--- config.mk ---
export PLATFORM = ihp-sg13g2
export DESIGN_NAME = nibble_add_sequencer
export DESIGN_NICKNAME = d
export VERILOG_FILES = /design/src/rtl/nibble_add_sequencer.sv
export SDC_FILE = /design/constraint.sdc
export NUM_CORES = 1
export LEC_CHECK = 0
export ABC_AREA = 0
export BUFFER_PORTS_ARGS = -buffer_cell sg13g2_buf_2
export CORE_MARGIN = 20
export CORE_UTILIZATION = 58
export DETAILED_ROUTE_END_ITERATION = 7
export MAX_ROUTING_LAYER = Metal4
export PLACE_DENSITY = 0.84
export SETUP_SLACK_MARGIN = 0.15
export SLEW_MARGIN = 30
export SYNTH_ARGS = -nofsm -noshare
export SYNTH_HDL_FRONTEND = slang
export SYNTH_SLANG_ARGS = --single-unit
--- constraint.sdc ---
create_clock -name clk -period 2.2 [get_ports clk]
set_input_delay 0.44 -clock clk [delete_from_list [all_inputs] [get_ports clk]]
set_output_delay 0.44 -clock clk [all_outputs]
set_load 0.1 [all_outputs]
--- src/rtl/nibble_add_sequencer.sv ---
// nibble_add_sequencer
// Performs a (4*NIBBLES)-bit addition by driving an external registered 4-bit
// adder stage one nibble at a time, LSB first. Each returned carry is chained
// into the next nibble's carry-in. The S nibbles are assembled into a wide sum.
//
// Ports
//   clk, rst              clock (rising edge) and synchronous active-high reset
//   in_valid / in_ready   operand handshake (slave side); in_ready only in IDLE
//   a, b, cin             operands and carry into nibble 0
//   add_x, add_y, add_cin registered nibble operands driven to the adder stage
//   add_s, add_co         adder stage result, valid ADD_LAT cycles after inputs
//   out_valid / out_ready result handshake (master side)
//   sum, cout             assembled result, {cout, sum} = a + b + cin
//
// NIBBLES must be at least 2.
module nibble_add_sequencer #(
    parameter int unsigned NIBBLES = 4,
    parameter int unsigned ADD_LAT = 2
) (
    input  logic                 clk,
    input  logic                 rst,
    input  logic                 in_valid,
    output logic                 in_ready,
    input  logic [4*NIBBLES-1:0] a,
    input  logic [4*NIBBLES-1:0] b,
    input  logic                 cin,
    output logic [3:0]           add_x,
    output logic [3:0]           add_y,
    output logic                 add_cin,
    input  logic [3:0]           add_s,
    input  logic                 add_co,
    output logic                 out_valid,
    input  logic                 out_ready,
    output logic [4*NIBBLES-1:0] sum,
    output logic                 cout
);

    localparam int unsigned W  = 4 * NIBBLES;
    // Nibble 0 goes straight from the inputs to the adder, so only the upper
    // nibbles need to be kept.
    localparam int unsigned HW = W - 4;
    localparam int unsigned IW = (NIBBLES > 1) ? $clog2(NIBBLES) : 1;
    localparam int unsigned CW = (ADD_LAT > 0) ? $clog2(ADD_LAT + 1) : 1;

    localparam logic [IW-1:0] LastIdx = IW'(NIBBLES - 1);
    localparam logic [CW-1:0] LastCnt = CW'(ADD_LAT);

    typedef enum logic [1:0] {
        StIdle,
        StRun,
        StDone
    } state_e;

    state_e          state_q, state_d;
    logic [IW-1:0]   idx_q, idx_d;
    logic [CW-1:0]   cnt_q, cnt_d;
    logic [HW-1:0]   a_hi_q, a_hi_d;
    logic [HW-1:0]   b_hi_q, b_hi_d;
    logic [3:0]      add_x_q, add_x_d;
    logic [3:0]      add_y_q, add_y_d;
    logic            add_cin_q, add_cin_d;
    logic [W-1:0]    sum_q, sum_d;
    logic            cout_q, cout_d;
    logic            out_valid_q, out_valid_d;

    always_comb begin
        state_d     = state_q;
        idx_d       = idx_q;
        cnt_d       = cnt_q;
        a_hi_d      = a_hi_q;
        b_hi_d      = b_hi_q;
        add_x_d     = add_x_q;
        add_y_d     = add_y_q;
        add_cin_d   = add_cin_q;
        sum_d       = sum_q;
        cout_d      = cout_q;
        out_valid_d = out_valid_q;

        unique case (state_q)
            StIdle: begin
                if (in_valid) begin
                    a_hi_d    = a[W-1:4];
                    b_hi_d    = b[W-1:4];
                    add_x_d   = a[3:0];
                    add_y_d   = b[3:0];
                    add_cin_d = cin;
                    idx_d     = '0;
                    cnt_d     = '0;
                    state_d   = StRun;
                end
            end

            StRun: begin
                if (cnt_q == LastCnt) begin
                    for (int n = 0; n < int'(NIBBLES); n++) begin
                        if (idx_q == IW'(n)) begin
                            sum_d[4*n +: 4] = add_s;
                        end
                    end
                    if (idx_q == LastIdx) begin
                        cout_d      = add_co;
                        add_x_d     = '0;
                        add_y_d     = '0;
                        add_cin_d   = 1'b0;
                        out_valid_d = 1'b1;
                        state_d     = StDone;
                    end else begin
                        // Carry is forwarded together with the next operands,
                        // so no bubble is inserted between nibbles.
                        for (int n = 1; n < int'(NIBBLES); n++) begin
                            if (idx_q == IW'(n - 1)) begin
                                add_x_d = a_hi_q[4*(n-1) +: 4];
                                add_y_d = b_hi_q[4*(n-1) +: 4];
                            end
                        end
                        add_cin_d = add_co;
                        idx_d     = idx_q + IW'(1);
                        cnt_d     = '0;
                    end
                end else begin
                    cnt_d = cnt_q + CW'(1);
                end
            end

            StDone: begin
                if (out_ready) begin
                    out_valid_d = 1'b0;
                    state_d     = StIdle;
                end
            end

            default: state_d = StIdle;
        endcase
    end

    always_ff @(posedge clk) begin
        if (rst) begin
            state_q     <= StIdle;
            idx_q       <= '0;
            cnt_q       <= '0;
            a_hi_q      <= '0;
            b_hi_q      <= '0;
            add_x_q     <= '0;
            add_y_q     <= '0;
            add_cin_q   <= 1'b0;
            sum_q       <= '0;
            cout_q      <= 1'b0;
            out_valid_q <= 1'b0;
        end else begin
            state_q     <= state_d;
            idx_q       <= idx_d;
            cnt_q       <= cnt_d;
            a_hi_q      <= a_hi_d;
            b_hi_q      <= b_hi_d;
            add_x_q     <= add_x_d;
            add_y_q     <= add_y_d;
            add_cin_q   <= add_cin_d;
            sum_q       <= sum_d;
            cout_q      <= cout_d;
            out_valid_q <= out_valid_d;
        end
    end

    // in_ready is gated by rst so it reads 0 throughout any reset cycle.
    assign in_ready  = (state_q == StIdle) && !rst;
    assign add_x     = add_x_q;
    assign add_y     = add_y_q;
    assign add_cin   = add_cin_q;
    assign sum       = sum_q;
    assign cout      = cout_q;
    assign out_valid = out_valid_q;

endmodule

--- ihp-sg13g2_excerpts/config.mk ---
# From ihp-sg13g2/config.mk (excerpt)
# A value set with ?= is a default, which the design's own settings replace.
export DONT_USE_CELLS += \
sg13g2_lgcp_1 \
sg13g2_sighold \
sg13g2_slgcp_1 \
sg13g2_dfrbp_2
export CORE_MARGIN ?= 17.5
export PLACE_DENSITY ?= 0.65
export MIN_ROUTING_LAYER    ?= Metal2
export MAX_ROUTING_LAYER    ?= Metal5
--- ihp-sg13g2_excerpts/tech.lef ---
# From ihp-sg13g2/lef/sg13g2_tech.lef (excerpt)
LAYER Metal2
  TYPE ROUTING ;
  DIRECTION VERTICAL ;
  PITCH 0.48 ;
  WIDTH 0.20 ;
END Metal2
LAYER Metal3
  TYPE ROUTING ;
  DIRECTION HORIZONTAL ;
  PITCH 0.42 ;
  WIDTH 0.20 ;
END Metal3
LAYER Metal4
  TYPE ROUTING ;
  DIRECTION VERTICAL ;
  PITCH 0.48 ;
  WIDTH 0.20 ;
END Metal4
LAYER Metal5
  TYPE ROUTING ;
  DIRECTION HORIZONTAL ;
  PITCH 0.42 ;
  WIDTH 0.20 ;
END Metal5
# From ihp-sg13g2/lef/sg13g2_stdcell.lef (excerpt)
SITE CoreSite
  CLASS CORE ;
  SIZE 0.48 BY 3.78 ;
END CoreSite
--- ihp-sg13g2_excerpts/setRC.tcl ---
# From ihp-sg13g2/setRC.tcl (excerpt)
# Resistance in kohm and capacitance in pF, per um of wire. Final timing uses extracted values instead.
set_layer_rc -layer Metal2 -resistance 2.53519E-03 -capacitance 1.69121E-04
set_layer_rc -layer Metal3 -resistance 1.54329E-03 -capacitance 1.82832E-04
set_layer_rc -layer Metal4 -resistance 6.31424E-04 -capacitance 1.66454E-04
set_layer_rc -layer Metal5 -resistance 6.84051E-04 -capacitance 8.57431E-05
set_wire_rc -signal -resistance 2.07259E-03 -capacitance 1.73072E-04
set_wire_rc -clock -resistance 2.48603E-03 -capacitance 1.44812E-04
--- ihp-sg13g2_excerpts/cells.lib ---
/* Excerpt of the cell library that the flow read, with its values unchanged. Cells: for some kinds
   of gate, the type with the most total area after synthesis of the first run. It also covers part
   of the worst setup path after synthesis of the first run. Delay tables are given for some arcs of
   that path, cut to the rows and columns near its slews and loads. Further tables are examples,
   with their first few index points only. Everything else is left out. */
/* ihp-sg13g2/lib/sg13g2_stdcell_typ_1p20V_25C.lib */
library (sg13g2_stdcell_typ_1p20V_25C) {
  delay_model : table_lookup;
  capacitive_load_unit (1,pf);
  leakage_power_unit : "1pW";
  time_unit : "1ns";
  voltage_unit : "1V";
  nom_temperature : 25;
  nom_voltage : 1.2;
  operating_conditions (sg13g2_stdcell_typ_1p20V_25C) {
    process : 1;
    temperature : 25;
    voltage : 1.2;
  }
  lu_table_template (TIMING_DELAY_7x7ds1) {
    variable_1 : input_net_transition;
    variable_2 : total_output_net_capacitance;
  }
  power_lut_template (passive_POWER_7x1ds1) {
    variable_1 : input_transition_time;
  }
  cell (sg13g2_a21oi_1) {
    area : 9.072;
    cell_leakage_power : 114.477;
    pin (Y) {
      direction : "output";
      function : "!((A1*A2)+B1)";
    }
    pin (A1) {
      direction : "input";
      capacitance : 0.00301392;
      rise_capacitance : 0.00298592;
      fall_capacitance : 0.00304192;
    }
    pin (A2) {
      direction : "input";
      capacitance : 0.00304949;
      rise_capacitance : 0.00309582;
      fall_capacitance : 0.00300316;
    }
    pin (B1) {
      direction : "input";
      capacitance : 0.00287829;
      rise_capacitance : 0.0029488;
      fall_capacitance : 0.00280779;
    }
  }
  cell (sg13g2_buf_1) {
    area : 7.2576;
    pin (X) {
      direction : "output";
      function : "A";
      timing () {
        related_pin : "A";
        timing_sense : positive_unate;
        timing_type : combinational;
        cell_fall (TIMING_DELAY_7x7ds1) {
          index_1 ("0.0186, 0.0966");
          index_2 ("0.001, 0.0234, 0.039, 0.0648");
          values ( \
            "0.0526983, 0.107891, 0.142774, 0.200168", \
            "0.0854813, 0.142136, 0.177085, 0.234525" \
          );
        }
      }
    }
    pin (A) {
      direction : "input";
      capacitance : 0.00226339;
      rise_capacitance : 0.00229273;
      fall_capacitance : 0.00223405;
    }
  }
  cell (sg13g2_dfrbpq_1) {
    area : 48.9888;
    cell_leakage_power : 510.516;
    pin (Q) {
      direction : "output";
      function : "IQ";
    }
    pin (CLK) {
      direction : "input";
      capacitance : 0.00276968;
      rise_capacitance : 0.00296935;
      fall_capacitance : 0.00253673;
      internal_power () {
        rise_power (passive_POWER_7x1ds1) {
          index_1 ("0.0186, 0.0966");
          values ( \
            "0.0110468, 0.0106605" \
          );
        }
      }
    }
    pin (D) {
      direction : "input";
      capacitance : 0.00141962;
      rise_capacitance : 0.00140953;
      fall_capacitance : 0.00142972;
    }
    pin (RESET_B) {
      direction : "input";
      capacitance : 0.00508666;
      rise_capacitance : 0.00509659;
      fall_capacitance : 0.00507838;
    }
    ff (IQ,IQN) {
      clear : "RESET_B'";
      clocked_on : "CLK";
      next_state : "D";
    }
  }
  cell (sg13g2_mux2_1) {
    area : 18.144;
    cell_leakage_power : 246.339;
    pin (X) {
      direction : "output";
      function : "(!S*A0)+(S*A1)";
    }
    pin (A0) {
      direction : "input";
      capacitance : 0.00278055;
      rise_capacitance : 0.00282301;
      fall_capacitance : 0.00273808;
    }
    pin (A1) {
      direction : "input";
      capacitance : 0.00288461;
      rise_capacitance : 0.0029269;
      fall_capacitance : 0.00284232;
    }
    pin (S) {
      direction : "input";
      capacitance : 0.00505031;
      rise_capacitance : 0.00509659;
      fall_capacitance : 0.00500403;
    }
  }
  cell (sg13g2_nand2_1) {
    area : 7.2576;
    cell_leakage_power : 81.2456;
    pin (Y) {
      direction : "output";
      function : "!(A*B)";
    }
    pin (A) {
      direction : "input";
      capacitance : 0.00288593;
      rise_capacitance : 0.00292764;
      fall_capacitance : 0.00284422;
    }
    pin (B) {
      direction : "input";
      capacitance : 0.00297812;
      rise_capacitance : 0.00309603;
      fall_capacitance : 0.0028602;
    }
  }
  cell (sg13g2_nor3_1) {
    area : 9.072;
    pin (Y) {
      direction : "output";
      function : "!(A+B+C)";
      timing () {
        related_pin : "C";
        timing_sense : negative_unate;
        timing_type : combinational;
        cell_rise (TIMING_DELAY_7x7ds1) {
          index_1 ("0.0186, 0.0966");
          index_2 ("0.0648, 0.108");
          values ( \
            "0.618077, 0.995398", \
            "0.648649, 1.02742" \
          );
        }
      }
    }
    pin (A) {
      direction : "input";
      capacitance : 0.00301098;
      rise_capacitance : 0.00297013;
      fall_capacitance : 0.00305182;
    }
    pin (B) {
      direction : "input";
      capacitance : 0.00302226;
      rise_capacitance : 0.00301265;
      fall_capacitance : 0.00303188;
    }
    pin (C) {
      direction : "input";
      capacitance : 0.00289876;
      rise_capacitance : 0.00297618;
      fall_capacitance : 0.00282134;
    }
  }
  cell (sg13g2_o21ai_1) {
    area : 9.072;
    cell_leakage_power : 126.64;
    pin (Y) {
      direction : "output";
      function : "!((A1+A2)*B1)";
    }
    pin (A1) {
      direction : "input";
      capacitance : 0.00337155;
      rise_capacitance : 0.00346418;
      fall_capacitance : 0.00327892;
    }
    pin (A2) {
      direction : "input";
      capacitance : 0.0033406;
      rise_capacitance : 0.00352754;
      fall_capacitance : 0.00315366;
    }
    pin (B1) {
      direction : "input";
      capacitance : 0.00320963;
      rise_capacitance : 0.00329962;
      fall_capacitance : 0.00311964;
    }
  }
}
=== Word-level counts from Yosys, hierarchy flattened ===
Index checks and enable logic that the tools add are counted.

* Bits in registers: 57
* Latch bits: 0
* Memory bits (writable): 0
* Memory bits (read-only): 0
* Bits of input ports: 42
* Output and inout bits: 28
* Memories: 0

* Add/sub/neg operators: 2
* Multipliers: 0
* Divide/modulo/power cells: 0
* Magnitude comparators: 0
* Eq/ne operators: 13
* Shifts and indexed selects: 0
* Mux-type cells: 34
* Bitwise logic cells: 0
* Reductions and logical operators: 17

{| class="wikitable"
|+ Operators by type and width
! kind !! number
|-
| two-way mux 4 bit || 12
|-
| two-way mux 2 bit || 9
|-
| AND reduction 3 bit || 6
|-
| one-hot mux 4 bit (2 select lines) || 2
|-
| AND reduction 4 bit || 4
|-
| inequality test 2 bit, second input constant || 5
|-
| equality test 2 bit, second input constant || 4
|-
| one-hot mux 2 bit (2 select lines) || 2
|-
| two-way mux 1 bit || 6
|-
| one-hot mux 2 bit (3 select lines) || 1
|-
| inequality test 5 bit, second input constant || 1
|-
| adder 2 x 1 -> 2 bit, second input constant || 2
|-
| equality test 2 x 1 -> 1 bit, second input constant || 2
|-
| logical NOT 2 bit || 2
|-
| one-hot mux 1 bit (2 select lines) || 2
|-
| nonzero test 2 bit || 2
|-
| inequality test 3 bit, second input constant || 1
|-
| AND reduction 2 bit || 1
|-
| logical AND 1 bit || 1
|-
| logical NOT 1 bit || 1
|}

=== Longest topological paths before layout ===
Gate-level depths: netlist of the first run.

* Depth after elaboration: 7
* Mapped depth: 6

=== Least setup slack after synthesis of the first run ===
OpenSTA, ideal clock, no wires.

* Path type: in2out
* Start point: input port rst
* End point: output port in_ready
* Arrival: 1587 ps
* Required time: 1760 ps
* Setup slack: 173 ps
* Cell stages on the path: 3
* Path buffers: 2
* Cell sequence: buf_1 > buf_1 > nor3_1

* Word-level cells in the longest chain between the ends: 2

{| class="wikitable"
|+ RTL lines
! what !! RTL line !! text
|-
| from (decl) || 21 || <nowiki>input logic rst,</nowiki>
|-
| logical NOT 1 bit || 165 || <nowiki>assign in_ready = (state_q == StIdle) && !rst;</nowiki>
|-
| logical AND 1 bit || 165 ||
|-
| to (decl) || 23 || <nowiki>output logic in_ready,</nowiki>
|}

No other way between the ends.

=== Final worst setup path of the first run ===
* Start point: register state_q[0]
* End point: output port in_ready

* Word-level cells in the longest chain between the ends: 2

{| class="wikitable"
|+ RTL lines
! what !! RTL line !! text
|-
| from (decl) || 54 || <nowiki>state_e state_q, state_d;</nowiki>
|-
| from (signal assigned) || 138 || <nowiki>state_q <= StIdle;</nowiki>
|-
| from (signal assigned) || 150 || <nowiki>state_q <= state_d;</nowiki>
|-
| logical NOT 2 bit || 165 ||
|-
| logical AND 1 bit || 165 ||
|}

No other way between the ends.

=== Use of the excerpt's cells after synthesis of the first run ===
{| class="wikitable"
|+ Instances and area
! cell !! number !! total area (µm²)
|-
| dfrbpq_1 || 57 || 2792.4
|-
| nand2_1 || 63 || 457.2
|-
| a21oi_1 || 48 || 435.5
|-
| mux2_1 || 17 || 308.4
|-
| o21ai_1 || 11 || 99.8
|-
| buf_1 || 11 || 79.8
|-
| nor3_1 || 4 || 36.3
|-
| types not in the excerpt (21) || 86 || 854.3
|-
| total || 297 || 5063.7
|}

=== Worst setup path after synthesis of the first run, arc by arc ===
OpenSTA, ideal clock, no wires.

* Path type: in2out
* Input arrival: 0.4400 ns

{| class="wikitable"
|+ Arcs
! cell !! pins !! transitions !! input slew (ns) !! output load (pF) !! cell delay (ns) !! arrival at the output (ns)
|-
| buf_1 || A -> X || fall -> fall || 0.0000 || 0.0089 || 0.0643 || 0.5043
|-
| buf_1 || A -> X || fall -> fall || 0.0370 || 0.0280 || 0.1263 || 0.6306
|-
| nor3_1 || C -> Y || fall -> rise || 0.0937 || 0.1000 || 0.9561 || 1.5868
|}

* Arrival: 1.5868 ns
* Required time: 1.7600 ns
* Setup slack: 0.1732 ns

==> metrics.yaml, run 1 <==
synth_area_um2: 5060
crit_required_ns: 1.76
wire_per_inst_um: 23.1
crit_chain: "buf_1 > nor3_1 > buf_2"
setup_violations: 0
synth_seq_area_share: 0.551
area_growth_pct: 29.0
die_h_um: 133
tns_ns: 0
max_stage_delay_ns: 0.26
netlist.top_cell.by_area: "dfrbpq_1"
die_area_um2: 17800
skew_ns: 0.00376
critPathMaxFanout: 8
dieWidth_um: 133
vdd_ir_drop_max_mv: 6.54
layout_commonest_cell: "buf_2"
path_class: "reg2out"
power.leakage_nw: 157
ys_warn_count: 1
route.detailed.drc: 0
cts.clk_slew.worst_paths_ns: 0.03
portBuffers: 69
worstMarginPinSlew_ns: 0.419
rsz0062_at_grt: "false"
cts.hold.buffers_added: 0
nets: 488
cap_violations: 0
rows: 24
worst_setup_path_end_kind: "output port"
grt_max_degree: 17
synth_flop_cell: "dfrbpq_1"
cts_setup_buffers: 0
p_per_area_nw_per_um2: 388
track_usage: 0.119
start_util: 0.599
cts_num_sinks: 57
cpMaxStageDelayCell: "buf_2"
drv_fanout: 1
cp_top_family: "buffers and inverters"
ant_nets: 0
h-tree-depth: 4
yosysUniqueCellTypes: 28
antennaDiodeCount: 0
vias: 2441
synth_area_per_cell_um2: 17.1
ys_seq_elements: 57
cts_tree: "done"
numCtsBuffers: 17
layout_common_cells: "buf_2 (69), nand2_1 (63), dfrbpq_1 (57), tiehi (57), a21oi_1 (48)"
place_hpwl_um: 8090
min_period_ns: 1.59
hold_violations: 0
clock_path_buffers: 2
min_path_type: "in2reg"
fin_crit_sh: 0.721
syn_inst: 297
start_kind: "flip-flop"
violations: "fanout limit"
whs_ns: 0.278
clock-root-buffer: "buf_4"
synth.area.top_cells: "dfrbpq_1 (55%), nand2_1 (9.0%), a21oi_1 (8.6%)"
grt_pass1_vias: 2559
crit_arrival_ns: 1.15
relSlewSlack: 0.833
cts_resized: 0
grt_overflow: 0
fmax_mhz: 631
coreArea_um2: 8450
slew_viol_final: 0
io_pins: 70
place_congestion: 0.631
dr.pass1.iters: 4
run_status: "finished with violations"
nFillCells: 371
taps: 0
antenna_found_initial: 0
drive_gt1_frac: 0.211
synth_top_cell_area_share: 0.551
via_per_inst: 5.41
clk_latency_ns: 0.33
grt_pass1_wl_um: 16300
cp_num_buf_inv: 2
totalWireLength_um: 10400
drt_iter0_markers: 188
## area by class of cell
type                            count  area (µm²)  area share
Sequential cell                    57        2790       0.427
Timing Repair Buffer               93         800       0.122
Multi-Input combinational cell    205        2010       0.308
Clock inverter                      7        38.1     0.00583
Tie cell                           57         414      0.0633
Clock buffer                       17         392      0.0600
Inverter                           15        83.5      0.0128
## flip-flops by register name (all words and copies together) (netlist names)
signal     count
add_y          4
out_valid      1
a_hi_q        12
add_cin        1
cout           1
add_x          4
state_q        2
cnt_q          2
b_hi_q        12
sum           16
idx_q          2
## cell usage after synthesis, types with 2 or more instances
library cell,instances
o21ai_1,11
nor2_1,4
nor2_2,2
nand3b_1,2
buf_2,5
a221oi_1,8
nor3_1,4
mux2_1,17
nor2b_2,2
inv_1,14
nor4_2,2
and2_1,4
buf_4,3
buf_1,11
a21oi_1,48
a22oi_1,7
dfrbpq_1,57
nand2b_1,14
nand2_1,63
nand4_1,2
nor2b_1,10
## through the flow
stage	setup slack [ns]	util	area [µm²]	power (mW)	cells
finish	0.614	0.773	6530	2.54	451
detailed placement	0.661	0.722	6100	1.68	427
global route	0.564	0.773	6530	2.61	451
global placement	0.721	0.722	6100	1.68	427
CTS	0.605	0.773	6530	2.54	451
floorplan	0.173	-	5470	1.62	353
## worst min-delay path, cell delays in order
cell     delay [ns]
buf_2          0.06
nand2_1        0.03
a21oi_1        0.05
## logic make-up (layout without fill, tap and decap cells)
logic type / count (synthesis) / in the layout / synth area share
other: 1 / 57 / 0.00143
multiplexers: 17 / 17 / 0.0609
buffers and inverters: 34 / 132 / 0.0498
flip-flops: 57 / 57 / 0.551
AND/OR/NAND/NOR: 113 / 113 / 0.190
AO/OA/AOI/OAI: 75 / 75 / 0.146
## power breakdown
| part | internal, mW | switching [mW] |
|---|---|---|
| logic | 0.0678 | 0.137 |
| clock network | 0.556 | 0.306 |
| registers | 1.45 | 0.0153 |
## path summary, 6_finish.rpt
kind	start	endpoint	slack, ns	cells after the start
worst max-delay path	state_q[0]	in_ready	0.61	3
worst min-delay path	a[6]	a_hi_q[2]	0.28	3
worst max register to register	state_q[0]	b_hi_q[10]	0.89	6
worst min register to register	b_hi_q[1]	b_hi_q[1]	0.30	2
## routing by layer
layer   routed length [µm]  global-route usage
Metal4                 336                   0
Metal5                   0                   -
Metal3                4230               0.120
Metal2                5830               0.236
No activity file was read; power rests on OpenSTA's default activity.
==> inputs of run 2 (changes only) <==
--- a/config.mk
+++ b/config.mk
@@ -8,10 +8,10 @@
 export ABC_AREA = 0
 export BUFFER_PORTS_ARGS = -buffer_cell sg13g2_buf_2
 export CORE_MARGIN = 20
-export CORE_UTILIZATION = 58
+export CORE_UTILIZATION = 54
 export DETAILED_ROUTE_END_ITERATION = 7
 export MAX_ROUTING_LAYER = Metal4
-export PLACE_DENSITY = 0.84
+export PLACE_DENSITY = 0.78
 export SETUP_SLACK_MARGIN = 0.15
 export SLEW_MARGIN = 30
 export SYNTH_ARGS = -nofsm -noshare
==> constraint.sdc (replaced) <==
create_clock -name clk -period 1.5 [get_ports clk]
set_input_delay 0.3 -clock clk [delete_from_list [all_inputs] [get_ports clk]]
set_output_delay 0.3 -clock clk [all_outputs]
set_load 0.1 [all_outputs]
==> metrics.yaml, run 2 (synthesized netlist as in run 1, its figures left out) <==
crit_chain: "buf_4 > nor3_2 > buf_8"
grt_pass1_vias: 2538  # -0.82%
ant_nets: 0  # unchanged
antennaDiodeCount: 0  # unchanged
r2r_slack_ns: 0.31  # -0.58 ns
h-tree-depth: 4  # unchanged
skew_ns: 0.00313  # -0.000629 ns
numCtsBuffers: 17  # unchanged
totalWireLength_um: 10200  # -1.8%
min_path_type: "in2reg"
setup_ws_ns: 0.225  # -0.389 ns
setup_violations: 0  # unchanged
slew_viol_final: 0  # unchanged
start_util: 0.579  # -0.0209
worst_setup_path_end_kind: "output port"
route.detailed.drc: 0  # unchanged
coreArea_um2: 8750  # +3.6%
dp_cells: 429  # +0.47%
dieWidth_um: 137  # +2.5%
cap_violations: 0  # unchanged
timing.rr.end: "sum[3]"
via_per_inst: 5.30  # -2.1%
start_kind: "flip-flop"
cts_tree: "done"
path_class: "reg2out"
portBuffers: 69  # unchanged
worstMarginPinSlew_ns: 0.347  # -0.0724 ns
violations: "fanout limit"
drt_iter0_markers: 105  # -44%
io_pins: 70  # unchanged
die_area_um2: 18700  # +5.2%
max_stage_delay_ns: 0.24  # -0.02 ns
vdd_ir_drop_max_mv: 12.7  # +94%
worstHoldStart: "a[6]"
drive_gt1_frac: 0.219  # +0.00790
crit_arrival_ns: 0.97  # -0.18 ns
area_growth_pct: 29.9
pre_cts_ws_ns: 0.254  # -0.407 ns
dr.pass1.iters: 4  # unchanged
r2r-start: "cnt_q[1]"
wire_per_inst_um: 22.5  # -2.3%
crit_required_ns: 1.20  # -0.56 ns
antenna_found_initial: 0  # unchanged
postLayoutCoreUtil: 0.752  # -0.0215
relSlewSlack: 0.862  # +0.0289
track_usage: 0.108  # -0.0110
rsz0062_at_grt: "false"
die_h_um: 137  # +2.5%
grt_overflow: 0  # unchanged
tns_ns: 0  # unchanged
layout_commonest_cell: "buf_2"
critPathMaxFanout: 8  # unchanged
cts.hold.buffers_added: 0  # unchanged
layout_common_cells: "buf_2 (70), nand2_1 (63), dfrbpq_1 (57), tiehi (57), a21oi_1 (48)"
hold_violations: 0  # unchanged
hold_path_end: "a_hi_q[2]"
min_period_ns: 1.27
drv_fanout: 1  # unchanged
power.leakage_nw: 172  # +9.4%
clock_path_buffers: 2  # unchanged
run_status: "finished with violations"
layoutNonFillerInstCount: 453  # +0.44%
rows: 24  # unchanged
whs_ns: 0.137  # -0.141 ns
nets: 490  # +0.41%
place_congestion: 0.658  # +4.3%
cts.clk_slew.worst_paths_ns: 0.03  # about the same
fin_crit_sh: 0.850
reg2reg_depth: 4  # -2
grt_pass1_wl_um: 16000  # -1.7%
largest_reg_flops: 16  # unchanged
taps: 0  # unchanged
vias: 2401  # -1.6%
p_per_area_nw_per_um2: 564  # +45%
cpMaxStageDelayCell: "dfrbpq_1"
grt_max_degree: 17  # unchanged
holdPathStages: 3  # unchanged
fmax_mhz: 785
cts_num_sinks: 57  # unchanged
clk_latency_ns: 0.33  # about the same
place_hpwl_um: 7950  # -1.8%
clock-root-buffer: "buf_4"
## run 2: routing by layer
layer   track usage  vias up  routed length [µm]
Metal1            -     1306                   -
Metal2        0.199     1055                5540
Metal3        0.120       40                4410
Metal4            0        0                 249
Metal5            -        -                   0
## run 2: worst max-delay path, delay by kind of cell (launching register included)
family | cells | cell delay (ns)
flip-flops | 1 | 0.24
buffers and inverters | 2 | 0.27
AND/OR/NAND/NOR | 1 | 0.13
## run 2: where the power goes
group          internal (mW)  switching [mW]
Combinational          0.103           0.197
Clock                  0.815           0.439
Sequential              2.13          0.0237
## run 2: per-stage QoR
step	cell area (µm²)	power, mW
2_1_floorplan	5480	2.37
3_3_place_gp	6130	2.46
6_report	6580	3.71
5_1_grt	6580	3.82
3_5_place_dp	6130	2.47
4_1_cts	6570	3.72
## run 2: worst max-delay path by stage
stage               start  slack [ns]        end
2_1_floorplan         rst        0.18   in_ready
3_3_place_gp     in_valid        0.32  b_hi_q[2]
3_5_place_dp     in_valid        0.25  b_hi_q[4]
4_1_cts        state_q[1]        0.16   in_ready
5_1_grt        state_q[1]        0.17   in_ready
6_report       state_q[1]        0.23   in_ready
## run 2: repair_timing
item / in CTS / in global routing
setup buffers: 0 / 0
resized for setup: 2 / 3
gates cloned: 0 / 0
setup endpoints to repair: 1 / 1
## run 2: cell type report
type                    instances  area [µm²]
tie cells                      57         414
repair buffers                 95         840
fillers                       407        2170
multi-input cells             205        2020
inverters                      15        83.5
clock inverters                 7        38.1
clock buffers                  17         392
flip-flops and latches         57        2790
==> inputs of run 3 (changes only) <==
--- a/config.mk
+++ b/config.mk
@@ -8,10 +8,10 @@
 export ABC_AREA = 0
 export BUFFER_PORTS_ARGS = -buffer_cell sg13g2_buf_2
 export CORE_MARGIN = 20
-export CORE_UTILIZATION = 54
+export CORE_UTILIZATION = 49
 export DETAILED_ROUTE_END_ITERATION = 7
 export MAX_ROUTING_LAYER = Metal4
-export PLACE_DENSITY = 0.78
+export PLACE_DENSITY = 0.75
 export SETUP_SLACK_MARGIN = 0.15
 export SLEW_MARGIN = 30
 export SYNTH_ARGS = -nofsm -noshare
==> constraint.sdc (replaced) <==
create_clock -name clk -period 1 [get_ports clk]
set_input_delay 0.2 -clock clk [delete_from_list [all_inputs] [get_ports clk]]
set_output_delay 0.2 -clock clk [all_outputs]
set_load 0.1 [all_outputs]
==> metrics.yaml, run 3 (synthesized netlist as in run 1, its figures left out) <==
clk_latency_ns: 0.33  # about the same
crit_required_ns: 1.20  # about the same
drive_gt1_frac: 0.429  # +0.210
worstMarginPinSlew_ns: 0.224  # -0.123 ns
io_pins: 70  # unchanged
crit_arrival_ns: 1.33  # +0.36 ns
dpl_cell_area_um2: 6480  # +5.8%
r2r_slack_ns: -0.13  # -0.44 ns
numCtsBuffers: 17  # unchanged
fin_area_um2: 8480  # +29%
fmax_mhz: 884
p_per_area_nw_per_um2: 710  # +26%
worst_setup_path_end_kind: "flip-flop"
track_usage: 0.122  # +0.0146
critPathMaxFanout: 5  # -3
rows: 26  # +8.3%
run_status: "finished with violations"
vdd_ir_drop_max_mv: 11.1  # -13%
area_growth_pct: 67.5
hold_violations: 0  # unchanged
grt_overflow: 0  # unchanged
relSlewSlack: 0.911  # +0.0491
path_class: "reg2reg"
antennaDiodeCount: 0  # unchanged
wire_per_inst_um: 29.0  # +29%
die_h_um: 142  # +3.5%
hold_path_end: "a_hi_q[2]"
fin_crit_sh: 1.13
grt_pass1_vias: 2833  # +12%
clock_path_buffers: 2  # unchanged
coreArea_um2: 9950  # +14%
reg2reg_depth: 6  # +2
place_hpwl_um: 8430  # +6.1%
setup_violations: 53  # +53
vias: 2975  # +24%
ant_nets: 0  # unchanged
min_period_ns: 1.13
taps: 0  # unchanged
grt_pass1_wl_um: 19100  # +19%
cts.clk_slew.worst_paths_ns: 0.04  # about the same
drv_fanout: 1  # unchanged
timing.rr.end: "sum[3]"
route.detailed.drc: 0  # unchanged
clock-root-buffer: "buf_4"
h-tree-depth: 4  # unchanged
die_area_um2: 20100  # +7.2%
cts_tree: "done"
r2r-start: "state_q[1]"
dr.pass1.iters: 4  # unchanged
skew_ns: 0.00837  # +0.00524 ns
portBuffers: 69  # unchanged
whs_ns: 0.0399  # -0.0975 ns
slew_viol_final: 0  # unchanged
dieWidth_um: 142  # +3.5%
via_per_inst: 5.72  # +7.9%
cts_num_sinks: 57  # unchanged
min_path_type: "in2reg"
start_util: 0.509  # -0.0698
layout_commonest_cell: "buf_2"
power.leakage_nw: 193  # +12%
setup_ws_ns: -0.131  # -0.357 ns
pre_cts_ws_ns: -0.0354  # -0.290 ns
largest_reg_flops: 16  # unchanged
cap_violations: 0  # unchanged
finalPower_mw: 6.03  # +62%
start_kind: "flip-flop"
holdPathStages: 3  # unchanged
place_congestion: 0.626  # -4.9%
grt_max_degree: 17  # unchanged
antenna_found_initial: 0  # unchanged
worstHoldStart: "a[6]"
totalWireLength_um: 15100  # +48%
drt_iter0_markers: 277  # +160%
rsz0062_at_grt: "true"
layout_common_cells: "buf_2 (60), buf_1 (58), tiehi (57)"
nets: 549  # +12%
violations: "fanout limit, setup timing"
run 3: per-layer routing:
| metal | GRT usage | wire (µm) | part of all wire |
|---|---|---|---|
| Metal3 | 0.117 | 5410 | 0.36 |
| Metal5 | - | 0 | 0 |
| Metal4 | 0.00237 | 1230 | 0.082 |
| Metal2 | 0.249 | 8430 | 0.56 |
run 3: worst max-delay path by stage:
stage | startpoint | to | slack [ns] | cells after the start
floorplan | state_q[1] | in_ready | -0.04 | 3
global placement | idx_q[0] | add_x[1] | 0.01 | 5
detailed placement | state_q[1] | sum[0] | -0.04 | 5
CTS | state_q[1] | in_ready | -0.12 | 3
global route | state_q[0] | a_hi_q[0] | -0.15 | 7
finish | state_q[1] | sum[3] | -0.13 | 6
run 3: power breakdown:
| group | internal (mW) | switching [mW] |
|---|---|---|
| combinational | 0.316 | 0.374 |
| sequential | 3.21 | 0.0517 |
| clock | 1.31 | 0.762 |
run 3: area by class of cell:
class,instances,area (µm²)
Clock buffer,25,450
Clock inverter,7,38.1
Timing Repair Buffer,154,2380
Multi-Input combinational cell,205,2260
Tie cell,57,414
Sequential cell,57,2850
Fill cell,313,1470
Inverter,15,88.9
run 3: through the flow:
step           instances  utilization  setup TNS, ns
6_report             520        0.852          -3.14
5_1_grt              520        0.852          -5.12
4_1_cts              504        0.794         -0.387
3_5_place_dp         448        0.651         -0.154
3_3_place_gp         448        0.651              0
2_1_floorplan        353            -        -0.0362
run 3: repair_timing:
action | CTS | global route
pin swaps | 32 | 17
hold buffers | 0 | 0
setup endpoints to repair | 84 | 85
setup buffers | 24 | 16
gates resized for setup | 128 | 45
run 3: worst max-delay path: stages, from the launching register on:
cell and delay (ns):
dfrbpq_2 0.20, buf_4 0.10, nor2_2 0.09, nand4_1 0.17, buf_2 0.16, mux2_1 0.16, nor2b_2 0.11
